## src/rtl/mxv_tx_frame_sequencer.sv

```systemverilog
// Transmit-side frame sequencer: drains MxV result words from the result FIFO and drives the
// byte-serial UART TX with one SOF/length/command/payload/EOF frame per start request.
module mxv_tx_frame_sequencer #(
  parameter int unsigned DATA_W   = 16,
  parameter int unsigned LEN_W    = 8,
  parameter logic [7:0]  SOF_BYTE = 8'hFE,
  parameter logic [7:0]  CMD_BYTE = 8'h04,
  parameter logic [7:0]  EOF_BYTE = 8'hEF
) (
  input  logic              clk,
  input  logic              reset,
  input  logic              start,
  input  logic [LEN_W-1:0]  matrix_length,
  input  logic              res_empty,
  output logic              res_pop,
  input  logic [DATA_W-1:0] res_data,
  input  logic              tx_busy,
  input  logic              tx_done,
  output logic              tx_start,
  output logic [7:0]        tx_data,
  output logic              busy,
  output logic              frame_done
);

  localparam int unsigned     NumBytes = DATA_W / 8;
  localparam int unsigned     IdxW     = (NumBytes > 1) ? $clog2(NumBytes) : 1;
  localparam logic [IdxW-1:0] LastIdx  = IdxW'(NumBytes - 1);

  typedef enum logic [3:0] {
    StIdle, StSof, StLen, StCmd, StPop, StCapt, StByte, StEof, StFin
  } state_e;

  state_e             state_q, state_d, send_next;
  // Byte-send states: 0 = launch, 1 = wait for tx_done. CAPT: 0 = pop in flight, 1 = data valid.
  logic               phase_q, phase_d;
  logic [LEN_W-1:0]   len_q, len_d;
  logic [LEN_W-1:0]   word_cnt_q, word_cnt_d;
  logic [DATA_W-1:0]  word_q, word_d;
  logic [IdxW-1:0]    byte_idx_q, byte_idx_d;
  logic [7:0]         tx_data_q, tx_data_d;
  logic               tx_start_q, tx_start_d;
  logic               res_pop_q, res_pop_d;
  logic               busy_q, busy_d;
  logic               frame_done_q, frame_done_d;
  logic [7:0]         send_byte;

  always_ff @(posedge clk or negedge reset) begin
    if (!reset) begin
      state_q      <= StIdle;
      phase_q      <= 1'b0;
      len_q        <= '0;
      word_cnt_q   <= '0;
      word_q       <= '0;
      byte_idx_q   <= '0;
      tx_data_q    <= 8'h00;
      tx_start_q   <= 1'b0;
      res_pop_q    <= 1'b0;
      busy_q       <= 1'b0;
      frame_done_q <= 1'b0;
    end else begin
      state_q      <= state_d;
      phase_q      <= phase_d;
      len_q        <= len_d;
      word_cnt_q   <= word_cnt_d;
      word_q       <= word_d;
      byte_idx_q   <= byte_idx_d;
      tx_data_q    <= tx_data_d;
      tx_start_q   <= tx_start_d;
      res_pop_q    <= res_pop_d;
      busy_q       <= busy_d;
      frame_done_q <= frame_done_d;
    end
  end

  // Byte to send and successor state for each byte-send state.
  always_comb begin
    send_byte = SOF_BYTE;
    send_next = StLen;
    unique case (state_q)
      StSof: begin
        send_byte = SOF_BYTE;
        send_next = StLen;
      end
      StLen: begin
        send_byte = len_q[7:0];
        send_next = StCmd;
      end
      StCmd: begin
        send_byte = CMD_BYTE;
        send_next = (len_q != '0) ? StPop : StEof;
      end
      StByte: begin
        send_byte = word_q[{byte_idx_q, 3'b000} +: 8];
        if (byte_idx_q != '0) begin
          send_next = StByte;
        end else if ((word_cnt_q + LEN_W'(1)) < len_q) begin
          send_next = StPop;
        end else begin
          send_next = StEof;
        end
      end
      StEof: begin
        send_byte = EOF_BYTE;
        send_next = StFin;
      end
      default: ;
    endcase
  end

  always_comb begin
    state_d      = state_q;
    phase_d      = phase_q;
    len_d        = len_q;
    word_cnt_d   = word_cnt_q;
    word_d       = word_q;
    byte_idx_d   = byte_idx_q;
    tx_data_d    = tx_data_q;
    busy_d       = busy_q;
    tx_start_d   = 1'b0;
    res_pop_d    = 1'b0;
    frame_done_d = 1'b0;
    unique case (state_q)
      StIdle: begin
        if (start) begin
          len_d      = matrix_length;
          word_cnt_d = '0;
          busy_d     = 1'b1;
          phase_d    = 1'b0;
          state_d    = StSof;
        end
      end
      StPop: begin
        if (!res_empty) begin
          res_pop_d = 1'b1;
          phase_d   = 1'b0;
          state_d   = StCapt;
        end
      end
      StCapt: begin
        // The FIFO sees the registered pop one cycle late, so data lands a cycle after that.
        if (!phase_q) begin
          phase_d = 1'b1;
        end else begin
          word_d     = res_data;
          byte_idx_d = LastIdx;
          phase_d    = 1'b0;
          state_d    = StByte;
        end
      end
      StFin: state_d = StIdle;
      default: begin
        if (!phase_q) begin
          tx_data_d = send_byte;
          if (!tx_busy) begin
            tx_start_d = 1'b1;
            phase_d    = 1'b1;
          end
        end else if (tx_done) begin
          phase_d = 1'b0;
          state_d = send_next;
          if (state_q == StByte) begin
            if (byte_idx_q != '0) begin
              byte_idx_d = byte_idx_q - IdxW'(1);
            end else begin
              word_cnt_d = word_cnt_q + LEN_W'(1);
            end
          end
          if (state_q == StEof) begin
            frame_done_d = 1'b1;
            busy_d       = 1'b0;
          end
        end
      end
    endcase
  end

  assign tx_start   = tx_start_q;
  assign tx_data    = tx_data_q;
  assign res_pop    = res_pop_q;
  assign busy       = busy_q;
  assign frame_done = frame_done_q;

endmodule

```

## config.mk

```make
export PLATFORM = asap7
export DESIGN_NAME = mxv_tx_frame_sequencer
export DESIGN_NICKNAME = d
export VERILOG_FILES = /design/src/rtl/mxv_tx_frame_sequencer.sv
export SDC_FILE = /design/constraint.sdc
export NUM_CORES = 1
export LEC_CHECK = 0
export ABC_AREA = 1
export ABC_CLOCK_PERIOD_IN_PS = 970
export BUFFER_PORTS_ARGS = -buffer_cell BUFx2_ASAP7_75t_R
export CAP_MARGIN = 15
export CORE_AREA = 1 1 11.4 11.6
export CORNER = WC
export DETAILED_ROUTE_END_ITERATION = 6
export DIE_AREA = 0 0 12.4 12.6
export RECOVER_POWER = 25
export REMOVE_ABC_BUFFERS = 1
export SYNTH_ARGS = -nofsm -noshare
export SYNTH_HDL_FRONTEND = slang
export SYNTH_SLANG_ARGS = --single-unit
export TNS_END_PERCENT = 50
```

## constraint.sdc

```tcl
# times in ps, capacitances in fF
create_clock -name clk -period 970 [get_ports clk]
set_input_delay 97 -clock clk [delete_from_list [all_inputs] [get_ports clk]]
set_output_delay 97 -clock clk [all_outputs]
set_load 0.5 [all_outputs]
```

==> results by stage, run 1 <==
Power and ir drop:
- Combinational logic is responsible for ~52% of the overall power.
- In this run the static leakage power is about 0.43 µW.
- Internal power comes to ~150 µW.
- The cell area power density is around 5300 nW/µm².
- Of the total power, the share spent switching nets is 42.5%.
- Per report_power, the clock group accounts for roughly a tenth of the total.
- The net switching power figure is about 110 µW.
- The maximum VDD drop is roughly 1.8 mV.
- Sequential cells burn roughly two fifths of the power.

Timing:
- The final critical-path share of the clock period is 68.6%.
- For this run, the top clock speed supported by timing is 1500 MHz.
- The final hold violation count is 0.
- The slew at the pin closest to its max-slew limit is between 200 and 250 ps.
- Across the routed clock network, the largest skew measured is approximately 11 ps.
- Setup repair after global routing left no endpoint under its margin.
- The count of final max-slew check failures is 0.
- For the final routed database, the setup TNS stands at 0 ps.
- The worst hold slack is between 10 and 15 ps.
- The worst pin sits at a relative slew slack of between 30% and 40%.
- The clock period minus worst slack is 666 ps.
- Setup violations remaining at the end of the flow were counted as 0.

Worst setup path:
- The worst setup path is of the flop to flop kind.
- The worst reg-to-reg path cell count is 10.
- Data arrives at the worst endpoint at between 700 and 800 ps.
- The element type at the critical path end is a flop.
- STA classifies the critical path startpoint as a flop.
- The required arrival time at the worst endpoint is 1032 ps.
- Of all nets on the critical path, the largest fanout is 18.

Placed design:
- Port buffering added 41 buffers.
- Summed over all nets, the half-perimeter wirelength after detailed placement is around 630 µm.
- The global placer's final weighted congestion is ~0.61.
- The instance count after placement with tap cells included is 467.

Yosys:
- The cell count after synthesis came out at about 310.
- The post-synthesis average cell area is between 0.1 and 0.15 µm².
- In this run, distinct cell masters in the synthesized netlist total 28.
- The post-synth design cell area is about 42 µm².
- For this run, the number of Yosys warnings is 1.
- The part of the Yosys area used for sequential elements is between 40% and 50%.
- The synthesized flop and latch total is 50.
- The async set-or-reset flop fraction in the synthesized netlist is 100%.
- The dominant register cell in the synthesized netlist is DFFASRHQNx1.

Clocking:
- The maximum buffer depth of the clock tree is 2.
- The clock latency of the later-clocked register in the worst-skew pair is between 80 and 90 ps.
- The CTS root buffer is BUFx2.
- After clock tree synthesis, the repair step resized 0 gates.
- The number of buffers inserted during clock tree synthesis is 5.
- After clock tree synthesis, the clock-pin slew on the worst setup and hold paths is between 70 and 80 ps.
- Once the clock tree was built, the setup fixing pass inserted 0 buffers.
- Clock tree synthesis found a total of 50 sinks.
- The number of H-tree levels is 2.
- The TritonCTS clock tree is built.
- After clock tree synthesis, the flow added hold-fix buffers numbering 0.

Floorplan:
- The y dimension of the die is 12.6 µm.
- The cell row count is 38.
- The die covers around 160 µm².
- The initial core utilization is about two fifths.
- The horizontal extent of the die is about 12 µm.
- The standard cell core area is around 110 µm².
- The number of ports placed on the die boundary is between 40 and 50.

Final layout:
- The area growth from synthesis to layout is 17.8%.
- The final layout contains 428 nets.
- The repair_antennas step left the layout with diodes totalling 0.
- At the end of the flow the core is filled with cells to between 40% and 50%.
- The finished layout holds 475 standard cells, fillers aside.
- The share of post-route cells with drive strength above 1 is between 20% and 30%.

GRT:
- The number of global-route vias before repair is 2581.
- The all-layer global routing usage is approximately 6.5%.
- The global-route wire length before repair is about 1300 µm.
- After global routing the overflow that remains totals 0.
- The maximum number of pins on one net before global-route repair is 31.

Routing:
- The number of detailed-routing iterations run before antenna repair is 3.
- The final routed wirelength across all metal layers is 804 µm.
- The post-route antenna net violation count is 0.
- The DRC violation count after routing is 0.
- After detailed routing, the average wire length per cell comes to 1.69 µm.
- The first routing iteration left between 60 and 70 violations.
- Dividing the detail-routed via count by the number of cells gives 6.03.
- The count of vias placed by the detailed router is around 2900.

Run:
- The number of max-cap violations is 0.

Outcome:
- The run finished with clean final reports.

Min path:
- The path class of the tightest hold or removal check is input port to asynchronous set/reset pin.
-- placed cells by master (no fill, tap or decap) --
cell,count
XOR2x2,2
AO21x2,1
NOR2x1,54
NOR2x2,2
OA22x2,4
INVx2,2
INVx6,1
AND3x1,12
OA21x2,13
OAI21x1,13
NAND3x1,3
INVx1,47
OR3x1,9
BUFx8,1
OA211x2,2
OAI22x1,5
OR2x2,2
AO22x1,1
NAND2x1,13
INVx4,1
NAND2x2,3
TIEHIx1,50
DFFASRHQNx1,50
AO21x1,38
AOI21x1,12
BUFx2,47
AND2x2,8
AOI22x1,2
AND5x1,1
-- layout make-up --
| type | count | area (µm²) |
|---|---|---|
| clock inverter | 2 | 0.204 |
| fill | 575 | 57.2 |
| tie | 50 | 2.19 |
| multi-input combinational | 200 | 19.9 |
| tap | 76 | 2.22 |
| clock buffer | 6 | 0.539 |
| sequential | 50 | 19.0 |
| inverter | 49 | 2.17 |
| timing repair buffer | 42 | 3.06 |
-- sequential cells by signal (all words and copies together), names as in the netlist --
signal and cells:
tx_data 8, word_cnt_q 8, frame_done 1, res_pop 1, byte_idx_q 1, state_q 4
len_q 8, word_q 16, phase_q 1, busy 1, tx_start 1
-- synthesized netlist by cell type, types with 2 or more instances --
cell type | number | share of area [%]
INVx1 | 47 | 4.9
OA21x2 | 13 | 3.2
OAI22x1 | 5 | 1.7
NOR2x1 | 54 | 11
NOR2x2 | 2 | 0.70
AND3x1 | 12 | 2.5
XOR2x2 | 2 | 0.77
AOI21x1 | 12 | 3.4
AOI22x1 | 2 | 0.70
OR2x2 | 2 | 0.42
DFFASRHQNx1 | 50 | 45
INVx2 | 2 | 0.28
AND2x2 | 8 | 1.7
OA211x2 | 2 | 0.56
OAI21x1 | 13 | 3.6
NAND3x1 | 3 | 1.2
OR3x1 | 9 | 1.9
NAND2x2 | 3 | 1.0
NAND2x1 | 13 | 2.7
OA22x2 | 4 | 1.4
AO21x1 | 38 | 8.0
BUFx2 | 7 | 1.2
-- critical path: stages, from the launching register on --
cell         delay, ps
DFFASRHQNx1        146
NAND2x2             45
NOR2x2              34
NAND2x2             37
NOR2x2              64
AO21x1              50
NAND2x1             20
OR3x1               74
OAI21x1             90
NAND2x2             37
OA21x2              37
-- final timing paths --
kind,startpoint,to,slack (ps)
hold / removal,reset,len_q[5]$_DFFE_PN0P_,13
hold reg to reg,word_cnt_q[7]$_DFFE_PN0P_,word_cnt_q[7]$_DFFE_PN0P_,95
min in group clk,matrix_length[1],len_q[1]$_DFFE_PN0P_,21
setup / recovery,state_q[0]$_DFFE_PN0P_,word_cnt_q[0]$_DFFE_PN0P_,304
max in group asynchronous,reset,state_q[0]$_DFFE_PN0P_,773
setup reg to reg,state_q[0]$_DFFE_PN0P_,word_cnt_q[0]$_DFFE_PN0P_,304
-- cell families after synthesis --
| group | Yosys count | synth area share [%] |
|---|---|---|
| AND/OR/NAND/NOR | 107 | 23.7 |
| other | 1 | 0.105 |
| buffers and inverters | 58 | 6.98 |
| XOR/XNOR | 2 | 0.768 |
| flip-flops | 50 | 45.4 |
| AO/OA/AOI/OAI | 91 | 23.1 |
-- layer usage --
metal	up-vias	track usage, %	routed length (µm)
M1	1127	-	-
M2	1579	15.6	336
M3	137	12.3	381
M4	22	1.92	62
M5	0	1.99	24
M6	0	0	0
M7	-	0	0
-- power groups by stage --
stage	registers, µW	clock network [µW]	logic [µW]
final	100	24.2	136
after global routing	102	26.0	144
after CTS	100	25.0	136
after detailed placement	101	0	136
after global placement	102	0	136
after floorplan	98.0	0	115
-- through the flow --
stage                     cell area (µm²)  total power [µW]  worst slack (ps)
final                                49.2               260               304
after global routing                 49.2               272               278
after CTS                            49.2               262               304
after detailed placement             48.4               238               320
after global placement               48.4               237               338
after floorplan                      43.2               213               373
Note: power is estimated with default switching activity, not from simulation.
==> run 2, diff against run 1 <==
--- a/config.mk
+++ b/config.mk
@@ -6,7 +6,7 @@
 export NUM_CORES = 1
 export LEC_CHECK = 0
 export ABC_AREA = 1
-export ABC_CLOCK_PERIOD_IN_PS = 970
+export ABC_CLOCK_PERIOD_IN_PS = 600
 export BUFFER_PORTS_ARGS = -buffer_cell BUFx2_ASAP7_75t_R
 export CAP_MARGIN = 15
 export CORE_AREA = 1 1 11.4 11.6
==> constraint.sdc (replaced) <==
# times in ps, capacitances in fF
create_clock -name clk -period 600 [get_ports clk]
set_input_delay 60 -clock clk [delete_from_list [all_inputs] [get_ports clk]]
set_output_delay 60 -clock clk [all_outputs]
set_load 0.5 [all_outputs]
==> results by stage, run 2 (synthesis gave the netlist of run 1 again) <==
Outcome:
- The run finished with clean final reports.

Routing:
- The routed length on M3 is 400 µm.
- The post-detailed-route via-to-cell ratio is 5.81.
- The post-route antenna net violation count is 0.
- For this block, the routed nets add up to 806 µm of wire.
- Signal routing reaches up to M5.
- The total routed wire length on the M2 layer is about 330 µm.
- The pre-antenna-repair detailed-routing pass consisted of 3 iterations.
- The first-iteration detailed-routing DRC count is 56.
- The final route contains a little under 3000 vias.
- The DRC violation count after routing is 0.
- The average wire per standard cell is around 1.6 µm.
- The wire length on M4 is between 40 and 50 µm.

Worst setup path:
- The critical-path maximum fanout is 8.
- The required arrival time at the worst endpoint is ~670 ps.
- The critical path starts at state_q[0]$_DFFE_PN0P_.
- Walking the worst path, the cells encountered are NAND2x2 > NOR2x2 > NAND2x2 > NOR2x2 > AO21x1 > NAND2x1 > OR3x1 > OAI21x1 > NAND2x2 > OA21x2.
- The critical path is of the flop to flop type.
- The cell that appears most often on the critical path is NAND2x2.
- The largest single stage delay on the critical path is ~150 ps.
- The startpoint identified for the worst register-to-register timing path is state_q[0]$_DFFE_PN0P_.
- STA classifies the critical path startpoint as a flop.
- The data arrival time of the critical path is roughly 600 ps.
- The dominant delay contributor by cell family on the critical path is simple AND/OR/NAND/NOR gates.
- The master of the slowest instance on the critical path is DFFASRHQNx1.
- Together, buffers and inverters on the worst path number 0.
- The element type at the critical path end is a flop.

Power and ir drop:
- Overall power consumption after layout is estimated at approximately 430 µW.
- The static leakage is about 0.47 µW.
- The maximum VDD drop is 2.77 mV.
- The cell area power density is roughly 8200 nW/µm².

GRT:
- The overflow left after global routing is 0.
- The number of global-route vias before repair is between 2000 and 3000.
- The maximum number of pins on one net before global-route repair is 31.
- The global-route wire length before repair is ~1400 µm.
- Global routing used under 10% of the available tracks.

Min path:
- The min-delay analysis places its worst path in the category input port to flop.
- The worst hold path begins at res_data[4].

Final layout:
- The register containing the most flip-flops in the final layout is word_q.
- The number of antenna diodes in the final layout is 0.
- The signed area change from the synthesized netlist to the final layout is 23.6%.
- The final layout net count is 460.
- The flip-flop count of the largest register, all copies and words added is 16.
- The most common library cell in the layout ignoring fill and taps is BUFx2.
- In the layout the commonest cells are BUFx2, NOR2x1, DFFASRHQNx1, TIEHIx1, INVx1.
- Once layout is complete, the utilization of the core stands at ~49%.
- Cells with a size suffix above 1 make up ~28% of the layout.

Floorplan:
- The horizontal extent of the die is about 12 µm.
- The standard cell core area is about 110 µm².
- The initial core utilization is 39.3%.
- The total die area is between 150 and 200 µm².
- In this run the core area contains 38 standard-cell rows.
- The number of ports placed on the die boundary is 42.
- The floorplan step set the die height to 12.6 µm.

Clocking:
- The number of buffers inserted during clock tree synthesis is 5.
- The TritonCTS clock tree is built.
- CTS saw 50 sinks.
- For the worst-skew pair, the clock arrives at the later sink with an insertion delay of between 80 and 90 ps.
- The number of gates resized after CTS is 0.
- In this run the deepest clock path goes through 2 buffers.
- After clock tree synthesis, the clock-pin slew on the worst setup and hold paths is ~72 ps.
- The CTS root buffer is BUFx2.
- The number of H-tree levels is 2.

Timing:
- Setup repair after global routing left no endpoint under its margin.
- For the final database, setup skew stands at a little over 10 ps.
- The count of final max-slew check failures is 0.
- The number of setup violations in the final report is 0.
- Based on the critical path, the design can be clocked at up to 1920 MHz.
- For the final routed database, the setup TNS stands at 0 ps.
- The slew at the pin closest to its max-slew limit is about 210 ps.
- The worst pin sits at a relative slew slack of 33.3%.
- Hold timing on the final database bottoms out at a slack of 7.67 ps.
- The clock period minus worst slack is 520 ps.
- The final hold violation count is 0.
- The final critical-path share of the clock period is between 80% and 90%.

Placed design:
- The global placer's final weighted congestion is around 0.55.
- The number of buffers added on ports is between 40 and 50.
- Once detailed placement completed, the half-perimeter wirelength came to 622 µm.

Run:
- The number of max-cap violations is 0.
-- run 2: cell types whose count changed in the layout (fill, tap and decap cells not counted) --
cell	before	now
BUFx2	47	77
BUFx10	0	1
INVx5	0	1
BUFx6f	0	1
BUFx8	1	0
INVx6	1	0
BUFx3	0	1
-- run 2: layout make-up --
class	count	area, µm²
Clock buffer	6	0.569
Clock inverter	2	0.190
Tap cell	76	2.22
Multi-Input combinational cell	200	19.9
Timing Repair Buffer	74	5.48
Sequential cell	50	19.0
Inverter	49	2.17
Fill cell	606	54.7
Tie cell	50	2.19
-- run 2: power by group --
group	switching [µW]	total, µW	leakage (µW)	internal (µW)
sequential	32.1	157	0.114	125
combinational	121	228	0.342	106
clock	25.8	39.9	0.0121	14.0
-- run 2: stage by stage --
step	worst slack [ps]	instances	cell area, µm²
2_1_floorplan	3.30	349	43.2
3_3_place_gp	97.4	473	49.0
3_5_place_dp	86.3	473	49.0
4_1_cts	80.1	506	51.6
5_1_grt	63.4	507	51.6
6_report	80.4	507	51.6
-- run 2: repair_timing --
action / 4_1_cts / 5_1_grt
hold endpoints to repair: 33 / 1
hold buffers: 25 / 1
setup buffers: 0 / 0
setup endpoints to repair: 0 / 0
-- run 2: worst paths after layout --
kind	end	cells past startpoint	slack, ps
max reg2reg	word_cnt_q[0]$_DFFE_PN0P_	10	80
min reg2reg	word_cnt_q[4]$_DFFE_PN0P_	1	91
min	word_q[4]$_DFFE_PN0P_	3	8
max in group asynchronous	tx_data[6]$_DFFE_PN0P_	3	424
max	word_cnt_q[0]$_DFFE_PN0P_	10	80
min in group asynchronous	len_q[4]$_DFFE_PN0P_	2	22
-- run 2: per-layer routing --
metal,up-vias,GRT usage [%]
M4,24,1.58
M7,-,0
M1,1191,-
M5,0,1.89
M6,0,0
M2,1620,15.8
M3,113,13.3
-- run 2: worst min-delay path: cells and delay by family --
kind                   cells  cell delay (ps)
buffers and inverters      1               23
and+or+nand+nor            1               23
AOI/OAI and AO/OA          1               26
==> run 3, diff against run 2 <==
--- a/config.mk
+++ b/config.mk
@@ -13,7 +13,7 @@
 export CORNER = WC
 export DETAILED_ROUTE_END_ITERATION = 6
 export DIE_AREA = 0 0 12.4 12.6
-export RECOVER_POWER = 25
+export RECOVER_POWER = 50
 export REMOVE_ABC_BUFFERS = 1
 export SYNTH_ARGS = -nofsm -noshare
 export SYNTH_HDL_FRONTEND = slang
==> results by stage, run 3 (synthesis gave the netlist of run 1 again) <==
Timing:
- Setup violations remaining at the end of the flow were counted as 0.
- The count of final max-slew check failures was 0.
- The final critical-path setup slack is approximately 80 ps.
- After layout, the worst path uses around 87% of the clock period.
- In this run the tightest slew margin relative to its limit is between 30% and 40%.
- Setup repair after global routing left no endpoint under its margin.
- Between clock sinks in the finished design, the worst skew comes to roughly 10 ps.
- For the final routed database, the setup TNS stands at 0 ps.
- The clock period minus worst slack is around 520 ps.
- The maximum frequency from static timing analysis is 1930 MHz.
- The final hold violation count was 0.
- At the pin with the least slew margin, the transition time is around 210 ps.

Floorplan:
- The die covers 156 µm².
- The y dimension of the die is between 10 and 15 µm.
- The initial core utilization is about two fifths.
- 42 I/O pins were placed.
- Row generation in the floorplan step produced 38 rows.
- The die is roughly 12 µm wide.
- The standard cell core area is around 110 µm².

Final layout:
- The antenna cell count is 0.
- Cells fill around half of the core in the end.
- The most common library cell in the layout ignoring fill and taps is BUFx2.
- Counting the fill cells in the layout gives a little over 600.
- After the last flow step, the layout net total stands at between 400 and 500.
- The sequential cell area is around 19 µm².
- The share of post-route cells with drive strength above 1 is 28.1%.
- The flip-flop count of the largest register, all copies and words added is 16.
- Leaving out fill and tap cells, the most frequent cells in the layout are BUFx2, NOR2x1, DFFASRHQNx1, TIEHIx1, INVx1.
- Ranked by flip-flop count, first place goes to word_q.
- The number of non-filler instances in the completed layout is about 510.
- Compared with the post-synthesis result, the final layout area differs by 23.6%.
- Summing all multi-input logic gate instances after layout gives between 15 and 20 µm².

GRT:
- The maximum number of pins on one net before global-route repair is 31.
- The number of global-route vias before repair is roughly 2900.
- The all-layer global routing usage is roughly 6.7%.
- The overflow left after global routing is 0.
- The first global-routing pass estimated 1360 µm of wire.

Worst setup path:
- The setup check on the worst reg-to-reg path leaves a slack of just over 80 ps.
- The data arrival time of the critical path is a little under 600 ps.
- The cell with the most instances on the worst path is NAND2x2.
- In this run the worst path has a maximum fanout of 8.
- The maximum cell stage delay along the critical path is 145 ps.
- Walking the worst path, the cells encountered are NAND2x2 > NOR2x2 > NAND2x2 > NOR2x2 > AO21x1 > NAND2x1 > OR3x1 > OAI21x1 > NAND2x2 > OA21x2.
- STA classifies the critical path startpoint as a flop.
- The worst setup path is captured at a flop.
- The launch instance of the worst register-to-register path is state_q[0]$_DFFE_PN0P_.
- The number of cells on the worst reg-to-reg path is 10.
- The master of the slowest instance on the critical path is DFFASRHQNx1.
- The required arrival time at the worst endpoint is roughly 670 ps.
- The kind of critical path is flop to flop.
- The capture instance of the worst register-to-register path is word_cnt_q[0]$_DFFE_PN0P_.

Routing:
- The first detailed-routing pass took 3 iterations.
- The average wire per standard cell is approximately 1.6 µm.
- The first-iteration detailed-routing DRC count is between 40 and 50.
- The count of vias placed by the detailed router is between 2000 and 3000.
- After detailed routing, the number of remaining DRC violations is 0.
- For this block, the routed nets add up to between 800 and 900 µm of wire.
- In this run the remaining antenna-violating nets after routing total 0.
- The post-detailed-route via-to-cell ratio is 5.80.

Power and ir drop:
- The maximum VDD drop is 2.65 mV.
- The static leakage is roughly 0.47 µW.
- In this run the power density over the cells is approximately 8000 nW/µm².

Clocking:
- The hold buffer count at CTS is 25.
- The number of buffers inserted during clock tree synthesis is 5.
- The CTS root buffer is BUFx2.
- The H-tree was split into 2 levels.
- The number of setup buffers added after CTS is 0.
- TritonCTS built the clock tree.
- After clock tree synthesis, the clock-pin slew on the worst setup and hold paths is roughly 72 ps.
- The number of gates resized after CTS is 0.
- The maximum buffer depth of the clock tree is 2.
- Clock latency on the worst-skew pair, taken at its later pin, is slightly below 90 ps.
- CTS saw 50 sinks.

Run:
- The number of max-cap violations is 0.

Placed design:
- The instance count after placement with tap cells included is between 400 and 500.
- The minimum setup slack after placement is roughly 86 ps.
- The wire-length estimate of the detail-placed layout is roughly 620 µm.
- In this run the tool buffered the top-level ports with between 40 and 50 buffer cells.
- The global placer's final weighted congestion is around 0.55.

Min path:
- For hold timing, the worst endpoint is word_q[4]$_DFFE_PN0P_.
- The beginning of the worst hold path is res_data[4].
- The worst hold path passes through 3 cells.
- The tightest min-delay check is of the input port to flop type.

Outcome:
- The flow ran to the end, and the final reports show no timing, DRC or antenna violations.
[run 3: cell type report]
type | instances | share of cell area [%]
inverter | 49 | 4.21
sequential | 50 | 36.7
tap | 76 | 4.29
timing repair buffer | 74 | 10.6
clock inverter | 2 | 0.367
clock buffer | 6 | 1.10
tie | 50 | 4.24
multi-input combinational | 200 | 38.5
[run 3: worst max-delay path: cells and delay by family (launching register included)]
family             cells  cell delay [ps]
DFF                    1              145
and+or+nand+nor        7              222
AOI/OAI and AO/OA      3              132
[run 3: worst max-delay path by stage]
stage | slack [ps] | start | endpoint
6_report | 81 | state_q[0]$_DFFE_PN0P_ | word_cnt_q[0]$_DFFE_PN0P_
4_1_cts | 80 | state_q[0]$_DFFE_PN0P_ | word_cnt_q[0]$_DFFE_PN0P_
2_1_floorplan | 3 | state_q[0]$_DFFE_PN0P_ | word_cnt_q[0]$_DFFE_PN0P_
5_1_grt | 63 | state_q[0]$_DFFE_PN0P_ | word_cnt_q[0]$_DFFE_PN0P_
3_5_place_dp | 86 | state_q[0]$_DFFE_PN0P_ | word_cnt_q[0]$_DFFE_PN0P_
3_3_place_gp | 97 | state_q[0]$_DFFE_PN0P_ | word_cnt_q[0]$_DFFE_PN0P_
[run 3: stage by stage]
stage                     hold WS [ps]  total power (µW)  cell area, µm²
after global placement            94.6               385            49.0
after floorplan                   31.8               344            43.2
after global routing             0.522               446            51.6
after detailed placement          93.0               386            49.0
final                             7.49               425            51.6
after CTS                        0.593               428            51.6
[run 3: report_power, final]
group / switching (µW) / leakage (µW) / total, µW / internal (µW)
registers: 32.1 / 0.114 / 157 / 125
logic: 121 / 0.342 / 228 / 106
clock network: 25.9 / 0.0121 / 39.9 / 14.0
[run 3: routing by layer]
| metal | wire length (µm) | vias to the layer above | global-route usage, % |
|---|---|---|---|
| M1 | - | 1191 | - |
| M2 | 335 | 1620 | 15.8 |
| M3 | 402 | 105 | 13.3 |
| M4 | 45 | 24 | 1.58 |
| M5 | 23 | 0 | 1.89 |
| M6 | 0 | 0 | 0 |
| M7 | 0 | - | 0 |
